===== src/rtl/sr_pkg.sv =====
// Shared types and constants for the SR command conditioning path.
package sr_pkg;

    localparam int unsigned CNT_W = 4;

    typedef enum logic [1:0] {
        IDLE,
        SET_PULSE,
        RESET_PULSE,
        GAP
    } sr_state_e;

endpackage


===== src/rtl/sync_debounce.sv =====
// Two-flop synchroniser, stability debouncer and rising-edge detector for one
// raw button level; emits a single-cycle request per accepted press.
module sync_debounce
    import sr_pkg::*;
#(
    parameter int unsigned DEBOUNCE_CYCLES = 4
) (
    input  logic clk,
    input  logic rst_n,
    input  logic din,
    output logic req
);

    logic             sync1_q;
    logic             sync2_q;
    logic             deb_q, deb_d;
    logic             deb_dly_q;
    logic [CNT_W-1:0] cnt_q, cnt_d;

    // Counter only advances while the synchronised level disagrees with the
    // accepted level; any agreement restarts the stability window.
    always_comb begin
        deb_d = deb_q;
        cnt_d = '0;
        if (sync2_q != deb_q) begin
            if (cnt_q == CNT_W'(DEBOUNCE_CYCLES - 1)) begin
                deb_d = sync2_q;
            end else begin
                cnt_d = cnt_q + CNT_W'(1);
            end
        end
    end

    always_ff @(posedge clk or negedge rst_n) begin
        if (!rst_n) begin
            sync1_q   <= 1'b0;
            sync2_q   <= 1'b0;
            deb_q     <= 1'b0;
            deb_dly_q <= 1'b0;
            cnt_q     <= '0;
        end else begin
            sync1_q   <= din;
            sync2_q   <= sync1_q;
            deb_q     <= deb_d;
            deb_dly_q <= deb_q;
            cnt_q     <= cnt_d;
        end
    end

    assign req = deb_q & ~deb_dly_q;

endmodule


===== src/rtl/sr_cmd_conditioner.sv =====
// Turns debounced set/reset presses into fixed-width, mutually exclusive
// s/r pulses for the SR stage; colliding requests are dropped and flagged.
module sr_cmd_conditioner
    import sr_pkg::*;
#(
    parameter int unsigned DEBOUNCE_CYCLES = 4,
    parameter int unsigned PULSE_CYCLES    = 2
) (
    input  logic clk,
    input  logic rst_n,
    input  logic set_btn,
    input  logic reset_btn,
    output logic s,
    output logic r,
    output logic busy,
    output logic conflict
);

    logic             set_req;
    logic             reset_req;
    logic             eff_set;
    logic             eff_reset;

    sr_state_e        state_q, state_d;
    logic [CNT_W-1:0] pcnt_q, pcnt_d;
    logic             set_pend_q, set_pend_d;
    logic             reset_pend_q, reset_pend_d;
    logic             s_q, s_d;
    logic             r_q, r_d;
    logic             busy_q, busy_d;
    logic             conflict_q, conflict_d;

    sync_debounce #(.DEBOUNCE_CYCLES(DEBOUNCE_CYCLES)) u_set_deb (
        .clk  (clk),
        .rst_n(rst_n),
        .din  (set_btn),
        .req  (set_req)
    );

    sync_debounce #(.DEBOUNCE_CYCLES(DEBOUNCE_CYCLES)) u_reset_deb (
        .clk  (clk),
        .rst_n(rst_n),
        .din  (reset_btn),
        .req  (reset_req)
    );

    assign eff_set   = set_req | set_pend_q;
    assign eff_reset = reset_req | reset_pend_q;

    always_comb begin
        state_d      = state_q;
        pcnt_d       = pcnt_q;
        set_pend_d   = set_pend_q;
        reset_pend_d = reset_pend_q;
        conflict_d   = 1'b0;

        case (state_q)
            IDLE: begin
                // Everything visible in IDLE is consumed here, served or rejected.
                set_pend_d   = 1'b0;
                reset_pend_d = 1'b0;
                pcnt_d       = '0;
                if (eff_set && eff_reset) begin
                    conflict_d = 1'b1;
                end else if (eff_set) begin
                    state_d = SET_PULSE;
                end else if (eff_reset) begin
                    state_d = RESET_PULSE;
                end
            end
            SET_PULSE, RESET_PULSE: begin
                if (pcnt_q == CNT_W'(PULSE_CYCLES - 1)) begin
                    state_d = GAP;
                    pcnt_d  = '0;
                end else begin
                    pcnt_d = pcnt_q + CNT_W'(1);
                end
            end
            GAP: begin
                state_d = IDLE;
            end
            default: begin
                state_d = IDLE;
            end
        endcase

        if (state_q != IDLE) begin
            if (set_req)   set_pend_d   = 1'b1;
            if (reset_req) reset_pend_d = 1'b1;
        end

        s_d    = (state_d == SET_PULSE);
        r_d    = (state_d == RESET_PULSE);
        busy_d = (state_d != IDLE);
    end

    always_ff @(posedge clk or negedge rst_n) begin
        if (!rst_n) begin
            state_q      <= IDLE;
            pcnt_q       <= '0;
            set_pend_q   <= 1'b0;
            reset_pend_q <= 1'b0;
            s_q          <= 1'b0;
            r_q          <= 1'b0;
            busy_q       <= 1'b0;
            conflict_q   <= 1'b0;
        end else begin
            state_q      <= state_d;
            pcnt_q       <= pcnt_d;
            set_pend_q   <= set_pend_d;
            reset_pend_q <= reset_pend_d;
            s_q          <= s_d;
            r_q          <= r_d;
            busy_q       <= busy_d;
            conflict_q   <= conflict_d;
        end
    end

    assign s        = s_q;
    assign r        = r_q;
    assign busy     = busy_q;
    assign conflict = conflict_q;

endmodule

===== config.mk =====
export PLATFORM = asap7
export DESIGN_NAME = sr_cmd_conditioner
export DESIGN_NICKNAME = d
export VERILOG_FILES = /design/src/rtl/sr_pkg.sv /design/src/rtl/sync_debounce.sv /design/src/rtl/sr_cmd_conditioner.sv
export SDC_FILE = /design/constraint.sdc
export NUM_CORES = 1
export LEC_CHECK = 0
export ABC_AREA = 0
export ABC_CLOCK_PERIOD_IN_PS = 230
export BUFFER_PORTS_ARGS = -buffer_cell BUFx2_ASAP7_75t_R
export CORE_UTILIZATION = 59
export CORNER = TC
export DETAILED_ROUTE_END_ITERATION = 8
export GPL_ROUTABILITY_DRIVEN = 0
export GPL_TIMING_DRIVEN = 1
export PLACE_DENSITY_LB_ADDON = 0.1
export REMOVE_ABC_BUFFERS = 1
export SLEW_MARGIN = 0
export SYNTH_ARGS = -nofsm -noshare
export SYNTH_HDL_FRONTEND = slang
export SYNTH_SLANG_ARGS = --single-unit

===== constraint.sdc =====
# times in ps, capacitances in fF
create_clock -name clk -period 230 [get_ports clk]
set_input_delay 11.5 -clock clk [delete_from_list [all_inputs] [get_ports clk]]
set_output_delay 11.5 -clock clk [all_outputs]
set_load 1 [all_outputs]

* Word-level counts from Yosys, hierarchy flattened
Index checks and enable logic that the tools add are counted.
Storage, ports and cells: flip-flop bits (word level) 28, output and inout port bits 4
Cells by class: add/subtract/negate cells 3, bitwise gates (word level) 6, multiplexer cells 19, reduce and logical (&&, ||, !) cells 8, eq/ne operators 10
Operator list (number):
- $mux 4 | 5
- $add 4x1->4 const B | 3
- $eq 4x2->1 const B | 2
- $mux 1 | 8
- $mux 2 | 4
- $pmux 4 s2 | 1
- $eq 2x2->1 const B | 3
- $pmux 2 s3 | 1
- $reduce_bool 2->1 | 3
- $eq 2x1->1 const B | 2
- $eq 4x1->1 const B | 1
- $reduce_and 2->1 | 2
- $and 1x1->1 | 2
- $logic_not 2->1 | 1
- $ne 1x1->1 | 2
- $not 1->1 | 2
- $or 1x1->1 | 2
- $reduce_or 2->1 | 1
- $logic_and 1x1->1 | 1

* Depth between registers and ports, before layout
Gate-level depths: netlist of run 1.
depth in word-level cells 8, gate-level depth with buffers 5, mapped depth without buffers 4

* Cells and area by module
From an unflattened synthesis of run 1, not the netlist that was laid out.
Second synthesis, totals: cells, all modules 119, area, all modules 18.925 um2
Modules (own cells, without submodules):
- sync_debounce | area an instance 4.928 um2, times used 2, cells an instance 28
- sr_cmd_conditioner | area an instance 9.069 um2, times used 1, cells an instance 63

* Worst setup path before layout of run 1
No wires, ideal clock.
kind flip-flop to flip-flop, from register state_q[1], to register pcnt_q[3], buffers on the path 1, setup slack 32.0 ps, clock period less this slack 198.0 ps, cell stages (with the launch flop) 6, required time 211.1 ps, data arrival time 179.1 ps, cells stage by stage DFFASRHQNx1 > BUFx12f > NOR2x2 > OR4x1 > AOI21x1 > OA21x2
On the way: longest elaborated chain between the ends 3, elaborated cells between the ends (all ways) 6
Ends and longest elaborated chain:
- start, declared | line sr_cmd_conditioner.sv:24 | sr_state_e state_q, state_d;
- start signal, assigned | line sr_cmd_conditioner.sv:108 | state_q <= state_d;
- $eq 2x1->1 / $eq 2x2->1 (equally long branches) | line sr_cmd_conditioner.sv:57 | case (state_q)
- $reduce_or 2->1 | line sr_cmd_conditioner.sv:57
- $pmux 4 s2 / $reduce_bool 2->1 (equally long branches)
- end signal, assigned | line sr_cmd_conditioner.sv:109 | pcnt_q <= pcnt_d;
- end, declared | line sr_cmd_conditioner.sv:25 | logic [CNT_W-1:0] pcnt_q, pcnt_d;
Parallel ways exist; a longest one is shown, timed or not. A chain may end at the register's enable or synchronous reset.

* Worst setup path after layout of run 1
Ends and elaborated chain as after synthesis.

==> results of run 1 <==
-- timing repair --
action                                  CTS  global route
endpoints found under the setup margin    0             0
resized for setup                         0             0
hold buffers                              8             0
hold endpoints to repair                 30             0
-- kinds of logic (layout without fill, tap and decap cells) --
| group | count (synthesis) | count (layout) | share of synthesized area [%] |
|---|---|---|---|
| and+or+nand+nor | 33 | 33 | 16.71 |
| DFF | 28 | 28 | 58.19 |
| AOI/OAI and AO/OA | 23 | 23 | 13.19 |
| buffers and inverters | 19 | 38 | 6.395 |
| xor gates and xnor gates | 6 | 6 | 5.276 |
| other | 1 | 28 | 0.2398 |
-- critical path, delay by kind of cell (launching register included) --
kind,cells,cell delay (ps)
flops,1,93
simple gates,2,76
compound gates,2,39
-- power by group through the flow --
stage          registers (mW)  clock network, mW  logic [mW]
6_report                0.219             0.0676       0.220
2_1_floorplan           0.223                  0       0.179
5_1_grt                 0.222             0.0731       0.231
4_1_cts                 0.219             0.0692       0.220
3_3_place_gp            0.223                  0       0.214
3_5_place_dp            0.224                  0       0.218
-- flip-flops by register name, summed over array words and instances (netlist names), 2 cells and up --
| name | flops |
|---|---|
| pcnt_q | 4 |
| u_reset_deb.cnt_q | 4 |
| u_set_deb.cnt_q | 4 |
| state_q | 2 |
-- cell type report --
cell class / count / area share, %
clock buffer: 4 / 1.802
sequential: 28 / 48.60
tap: 40 / 5.340
multi-input combinational: 62 / 29.37
timing repair buffer: 17 / 5.808
tie: 28 / 5.607
inverter: 17 / 3.471
-- per-layer routing --
| layer | vias up | part of all wire [%] | track usage, % |
|---|---|---|---|
| M1 | 418 | - | - |
| M2 | 582 | 37 | 11.98 |
| M3 | 43 | 52 | 10.80 |
| M4 | 5 | 8.3 | 1.283 |
| M5 | 0 | 2.6 | 2.256 |
| M6 | 0 | 0 | 0 |
| M7 | - | 0 | 0 |
-- cell usage in the layout, fill, tap and decap left out, types with 3 or more instances in the layout --
| master | count |
|---|---|
| AO21x1 | 7 |
| OA21x2 | 5 |
| AND3x1 | 8 |
| AND2x2 | 9 |
| INVx1 | 16 |
| NAND2x1 | 3 |
| OAI21x1 | 4 |
| TIEHIx1 | 28 |
| OR4x1 | 3 |
| BUFx2 | 18 |
| AOI21x1 | 5 |
| NOR2x1 | 4 |
| XOR2x2 | 5 |
| DFFASRHQNx1 | 28 |
-- worst max-delay path by stage --
| stage | from | to | slack (ps) |
|---|---|---|---|
| 2_1_floorplan | state_q[1]$_DFF_PN0_ | pcnt_q[3]$_DFFE_PN0P_ | 12 |
| 3_3_place_gp | state_q[1]$_DFF_PN0_ | pcnt_q[3]$_DFFE_PN0P_ | 21 |
| 3_5_place_dp | state_q[1]$_DFF_PN0_ | pcnt_q[3]$_DFFE_PN0P_ | 16 |
| 4_1_cts | state_q[1]$_DFF_PN0_ | pcnt_q[3]$_DFFE_PN0P_ | 12 |
| 5_1_grt | state_q[1]$_DFF_PN0_ | pcnt_q[3]$_DFFE_PN0P_ | 5 |
| 6_report | state_q[1]$_DFF_PN0_ | pcnt_q[3]$_DFFE_PN0P_ | 11 |
-- stage by stage --
step                utilization (%)  hold slack, ps  setup WS, ps  std cells  total power [mW]
floorplan                         -          -9.663         12.22        135            0.4024
global placement              70.15           17.03         20.51        184            0.4370
detailed placement            70.15           16.97         16.45        184            0.4418
CTS                           73.43           2.173         12.05        196            0.5088
global route                  73.43           1.389         4.966        196            0.5267
finish                        73.43           2.947         10.98        196            0.5063
==> flow_summary_export.csv, run 1 <==
group,metric,value,unit
floorplan,fp.dieW,7.560,µm
worst_setup_path,end_kind,"flip-flop",
routing,drt-total-wl,230,µm
worst_setup_path,cp_max_fo,7,
clocking,htreeDepth,1,
job,cap_violations,0,
power_and_ir_drop,power_density,23180,mW/mm²
grt,globalRouteTotalUtil,5.348,%
routing,dr.pass1.iters,2,
cells_and_area,multi_input_area,6.415,µm²
yosys,seq_area_frac_synth,58.19,%
power_and_ir_drop,switching_share,34.82,%
yosys,synth_area,18.24,µm²
routing,wl_m2,86,µm
sta,fmax,4.566,GHz
floorplan,ioPinCount,8,
yosys,async_flop_share,100.0,%
clocking,clk_pin_slew_worst_paths,43,ps
sta,report.final.slew_viol_count,0,
routing,via_count,1048,
clocking,tritoncts,"done",
worst_setup_path,cp.arrival,258,ps
floorplan,dieArea,57.15,µm²
clocking,cts_setup_buffers,0,
sta,max_slew_margin,62.85,%
floorplan,placementRows,20,
clocking,clock_latency,50,ps
yosys,synth_top_area_share,58.19,%
worst_setup_path,critical_path.startpoint_type,"flip-flop",
sta,fin_tns_setup,0,ps
routing,drtAntennaViolNets,0,
worst_setup_path,path_class,"flip-flop to flip-flop",
power_and_ir_drop,power_frac_seq,43.3,%
yosys,synth_ff_type,"DFFASRHQNx1",
routing,wl_per_cell,1.173,µm
worst_setup_path,worstPathCellList,"NOR2x2 > OR4x1 > AOI21x1 > OA21x2",
worst_setup_path,reg2regPathDepth,4,
power_and_ir_drop,p_comb_share,43.4,%
sta,rsz0062_at_grt,"no",
worst_setup_path,reg2reg_to,"pcnt_q[3]$_DFFE_PN0P_",
sta,fin_crit_sh,95.23,%
floorplan,coreArea,29.74,µm²
power_and_ir_drop,cellInternalPower,330.0,µW
worst_setup_path,required,269,ps
clocking,root_buffer,"BUFx2",
sta,min_period,219.0,ps
worst_setup_path,rr_startpoint,"state_q[1]$_DFF_PN0_",
yosys,yosysWarnings,1,
worst_setup_path,critPathMaxStageDelay,93,ps
routing,drc,0,
routing,vias_per_cell,5.347,
power_and_ir_drop,vdd_drop_max,0.01301,V
clocking,cts.path.max_buffers,2,
grt,grt_pass1_wl,402,µm
sta,fin_skew,4.831,ps
place,placed_area,20.86,µm²
yosys,synthTopCellsByCount,"DFFASRHQNx1, INVx1, AND2x2, AND3x1, AO21x1",
worst_setup_path,cp_slowest_cell,"DFFASRHQNx1",
routing,m3WireLength,119,µm
yosys,yosysUniqueCellTypes,22,
sta,hold_viol,0,
clocking,numCtsBuffers,3,
routing,drt_iter0_drc,8,
sta,worst_pin_slew,118.9,ps
cells_and_area,antenna_cells,0,
grt,grt_max_degree,29,
yosys,syn_area_per_cell,0.1658,µm²
cells_and_area,syn_to_final_growth,19.74,%
sta,setup_violations,0,
cells_and_area,regArea,10.61,µm²
cells_and_area,final_cell_area,21.84,µm²
worst_setup_path,rrSetupSlack,11,ps
power_and_ir_drop,p_clk_share,13.4,%
floorplan,fp.dieH,7.560,µm
clocking,cts.sinks,28,
place,hpwlAfterDp,170.5,µm
power_and_ir_drop,p_leak,12.95,nW
yosys,synth_cells,110,
cells_and_area,nFillCells,144,
place,io_buffers,7,
yosys,synth.most_common_cell,"DFFASRHQNx1",
yosys,synth_area_leaders,"DFFASRHQNx1, XOR2x2, AND2x2, AND3x1, INVx1",
yosys,synth_seq_cells,28,
grt,grt_overflow,0,
routing,wl_m4,19,µm
cells_and_area,finalNetCount,161,
yosys,yosys.area.top_type,"DFFASRHQNx1",
run_status,run_status,"finished clean",
min_path,hp-class,"input pin to asynchronous set/reset pin",
floorplan,initial_core_util,61.33,%
cells_and_area,drive_gt1_share,29.49,%
power_and_ir_drop,p_sw,176.3,µW
grt,grt_pass1_vias,973,
Note: power is estimated with default switching activity, not from simulation.
==> run 2, diff against run 1 <==
--- a/config.mk
+++ b/config.mk
@@ -15,7 +15,10 @@
 export GPL_TIMING_DRIVEN = 1
 export PLACE_DENSITY_LB_ADDON = 0.1
 export REMOVE_ABC_BUFFERS = 1
+export SETUP_SLACK_MARGIN = 2.0
 export SLEW_MARGIN = 0
 export SYNTH_ARGS = -nofsm -noshare
 export SYNTH_HDL_FRONTEND = slang
+export SYNTH_HIERARCHICAL = 1
+export SYNTH_MINIMUM_KEEP_SIZE = 0
 export SYNTH_SLANG_ARGS = --single-unit
==> run 2 against run 1 <==
Die area up 2.7%. Non-clock buffer count up 4. Total power up 7.1%. Critical path type unchanged. Largest power group unchanged.
==> flow_summary_export.csv, run 2 <==
group,metric,value,unit
worst_setup_path,rr_startpoint,"u_reset_deb/deb_q$_DFFE_PN0P_",
routing,drt_iter0_drc,28,
cells_and_area,final_cell_area,22.76,µm²
grt,grt_max_degree,29,
min_path,hp-class,"input pin to asynchronous set/reset pin",
routing,drc,0,
routing,wl_per_cell,1.174,µm
sta,fin_tns_setup,0,ps
routing,drtAntennaViolNets,0,
job,cap_violations,0,
yosys,syn_area_per_cell,0.1590,µm²
sta,max_slew_margin,62.65,%
clocking,numCtsBuffers,3,
clocking,cts.path.max_buffers,2,
yosys,yosys.area.top_type,"DFFASRHQNx1",
worst_setup_path,critical_path.startpoint_type,"flip-flop",
clocking,htreeDepth,1,
clocking,clk_pin_slew_worst_paths,47,ps
yosys,synth_ff_type,"DFFASRHQNx1",
yosys,synth.most_common_cell,"DFFASRHQNx1",
sta,fin_crit_sh,91.25,%
worst_setup_path,required,268,ps
cells_and_area,antenna_cells,0,
run_status,run_status,"finished clean",
power_and_ir_drop,p_clk_share,10.8,%
yosys,seq_area_frac_synth,56.09,%
worst_setup_path,path_class,"flip-flop to flip-flop",
grt,grt_pass1_wl,425,µm
yosys,synth_cells,119,
grt,grt_overflow,0,
worst_setup_path,cp_slowest_cell,"DFFASRHQNx1",
place,io_buffers,7,
sta,hold_viol,0,
floorplan,dieArea,58.72,µm²
routing,vias_per_cell,5.570,
yosys,synth_area,18.93,µm²
sta,report.final.slew_viol_count,0,
cells_and_area,final_cell_mix,"DFFASRHQNx1, TIEHIx1, BUFx2",
sta,setup_violations,0,
worst_setup_path,end_kind,"flip-flop",
floorplan,ioPinCount,8,
power_and_ir_drop,power_frac_seq,44.0,%
routing,via_count,1153,
clocking,clock_latency,52,ps
power_and_ir_drop,p_sw,196.0,µW
sta,rsz0062_at_grt,"no",
sta,fmax,4.765,GHz
yosys,synth-compound-area-share,12.02,%
yosys,synth_top_area_share,56.09,%
clocking,tritoncts,"done",
power_and_ir_drop,power_density,23820,mW/mm²
yosys,synthTopCellsByCount,"DFFASRHQNx1, INVx1, AND2x2, AND3x1",
yosys,synth_fa_ha_area_share,0,%
worst_setup_path,cp.arrival,248,ps
worst_setup_path,critPathLaunch,"u_reset_deb/deb_q$_DFFE_PN0P_",
routing,wl_m2,93,µm
power_and_ir_drop,p_leak,13.73,nW
yosys,yosysUniqueCellTypes,23,
routing,dr.pass1.iters,4,
yosys,synth_xor_area_share,5.085,%
place,placed_area,21.67,µm²
yosys,synthSimpleGateAreaFrac,19.49,%
cells_and_area,drive_gt1_share,35.93,%
routing,wl_m4,16,µm
yosys,synth_area_leaders,"DFFASRHQNx1, AND2x2, INVx1, XOR2x2, AND3x1",
power_and_ir_drop,switching_share,36.16,%
clocking,cts.sinks,28,
grt,grt_pass1_vias,1048,
clocking,root_buffer,"BUFx2",
cells_and_area,syn_to_final_growth,20.26,%
power_and_ir_drop,p_comb_share,45.3,%
floorplan,fp.dieH,7.663,µm
floorplan,coreArea,30.33,µm²
cells_and_area,largest_registers,"pcnt_q: 4 flops, u_reset_deb/cnt_q: 4 flops, u_set_deb/cnt_q: 4 flops",
floorplan,fp.dieW,7.663,µm
power_and_ir_drop,cellInternalPower,346.1,µW
sta,worst_pin_slew,119.5,ps
place,hpwlAfterDp,183.3,µm
routing,highest_layer,"M5",
worst_setup_path,critPathMaxStageDelay,71,ps
routing,m3WireLength,126,µm
floorplan,initial_core_util,62.41,%
yosys,synth_seq_cells,28,
cells_and_area,nFillCells,153,
floorplan,placementRows,20,
cells_and_area,finalNetCount,172,
sta,fin_skew,5.216,ps
routing,drt-total-wl,243,µm
power_and_ir_drop,vdd_drop_max,0.01175,V
worst_setup_path,cp_max_fo,4,
worst_setup_path,worstPathCellList,"INVx1 > AND2x2 > INVx1 > AND2x2 > XNOR2x2 > OA21x2",
clocking,cts_setup_buffers,0,
grt,globalRouteTotalUtil,5.633,%
yosys,synth_comb_area_leader,"simple AND/OR/NAND/NOR gates",
yosys,yosysWarnings,34,
yosys,async_flop_share,100.0,%
sta,min_period,209.9,ps
run 2: cell count changes after synthesis, sizes merged, moves of 2 or more:
cell / before / now
AND2: 9 / 15
OAI21: 4 / 2
OA211: 2 / 0
OR3: 2 / 0
INV: 17 / 20
AO32: 0 / 2
TIEHI: 1 / 3
AO21: 7 / 5
run 2: cell families (layout without fill, tap and decap cells):
| logic type | count (synthesis) | count (layout) |
|---|---|---|
| AO/OA/AOI/OAI | 21 | 21 |
| XOR/XNOR | 6 | 6 |
| buffers and inverters | 22 | 45 |
| flip-flops | 28 | 28 |
| other | 3 | 28 |
| AND/OR/NAND/NOR | 39 | 39 |
run 2: power by group through the flow:
| stage | Sequential, mW | Clock, mW | Combinational, mW |
|---|---|---|---|
| after floorplan | 0.241 | 0 | 0.200 |
| after global placement | 0.242 | 0 | 0.239 |
| after detailed placement | 0.244 | 0 | 0.243 |
| after CTS | 0.239 | 0.0593 | 0.246 |
| after global routing | 0.243 | 0.0637 | 0.259 |
| final | 0.238 | 0.0584 | 0.245 |
run 2: final cells by class:
cell class	instances	area [µm²]	share of cell area, %
Clock buffer	3	0.2187	0.9609
Tap cell	40	1.166	5.125
Sequential cell	28	10.61	46.64
Clock inverter	1	0.07290	0.3203
Inverter	20	0.9623	4.228
Tie cell	28	1.225	5.381
Multi-Input combinational cell	66	6.926	30.43
Timing Repair Buffer	21	1.575	6.919
run 2: worst paths after layout:
kind | slack, ps | cells past startpoint | endpoint
max | 20 | 6 | busy$_DFF_PN0_
min | 12 | 4 | pcnt_q[0]$_DFFE_PN0P_
max reg2reg | 20 | 6 | busy$_DFF_PN0_
min reg2reg | 41 | 1 | u_reset_deb/sync2_q$_DFF_PN0_
max in group asynchronous | 183 | 4 | u_set_deb/cnt_q[3]$_DFF_PN0_
min in group clk | 19 | 5 | u_set_deb/sync1_q$_DFF_PN0_
run 2: metrics by stage:
stage / hold WS [ps] / power, mW / cells / worst slack, ps / util [%]
CTS: 0.03369 / 0.5438 / 204 / 19.34 / 74.33
floorplan: -9.663 / 0.4413 / 142 / 20.53 / -
global placement: 16.87 / 0.4812 / 192 / 27.69 / 71.44
detailed placement: 16.96 / 0.4864 / 192 / 25.44 / 71.44
global route: 14.42 / 0.5655 / 207 / 9.956 / 75.05
finish: 12.46 / 0.5422 / 207 / 20.12 / 75.05
run 2: metal layers:
layer	GRT usage, %	vias up
M7	0	-
M6	0	0
M5	2.525	0
M4	1.555	7
M3	11.84	51
M2	11.67	646
M1	-	449
run 2: worst max-delay path: cells and delay by family (launching register included):
family                    cells  cell delay [ps]
DFF                           1               71
and+or+nand+nor               2               48
xor gates and xnor gates      1               30
buffers and inverters         2               27
AOI/OAI and AO/OA             1               20
run 2: what timing repair did:
| action | in CTS | in global routing |
|---|---|---|
| hold buffers | 8 | 3 |
| resized for setup | 0 | 0 |
| endpoints found under the hold margin | 30 | 8 |
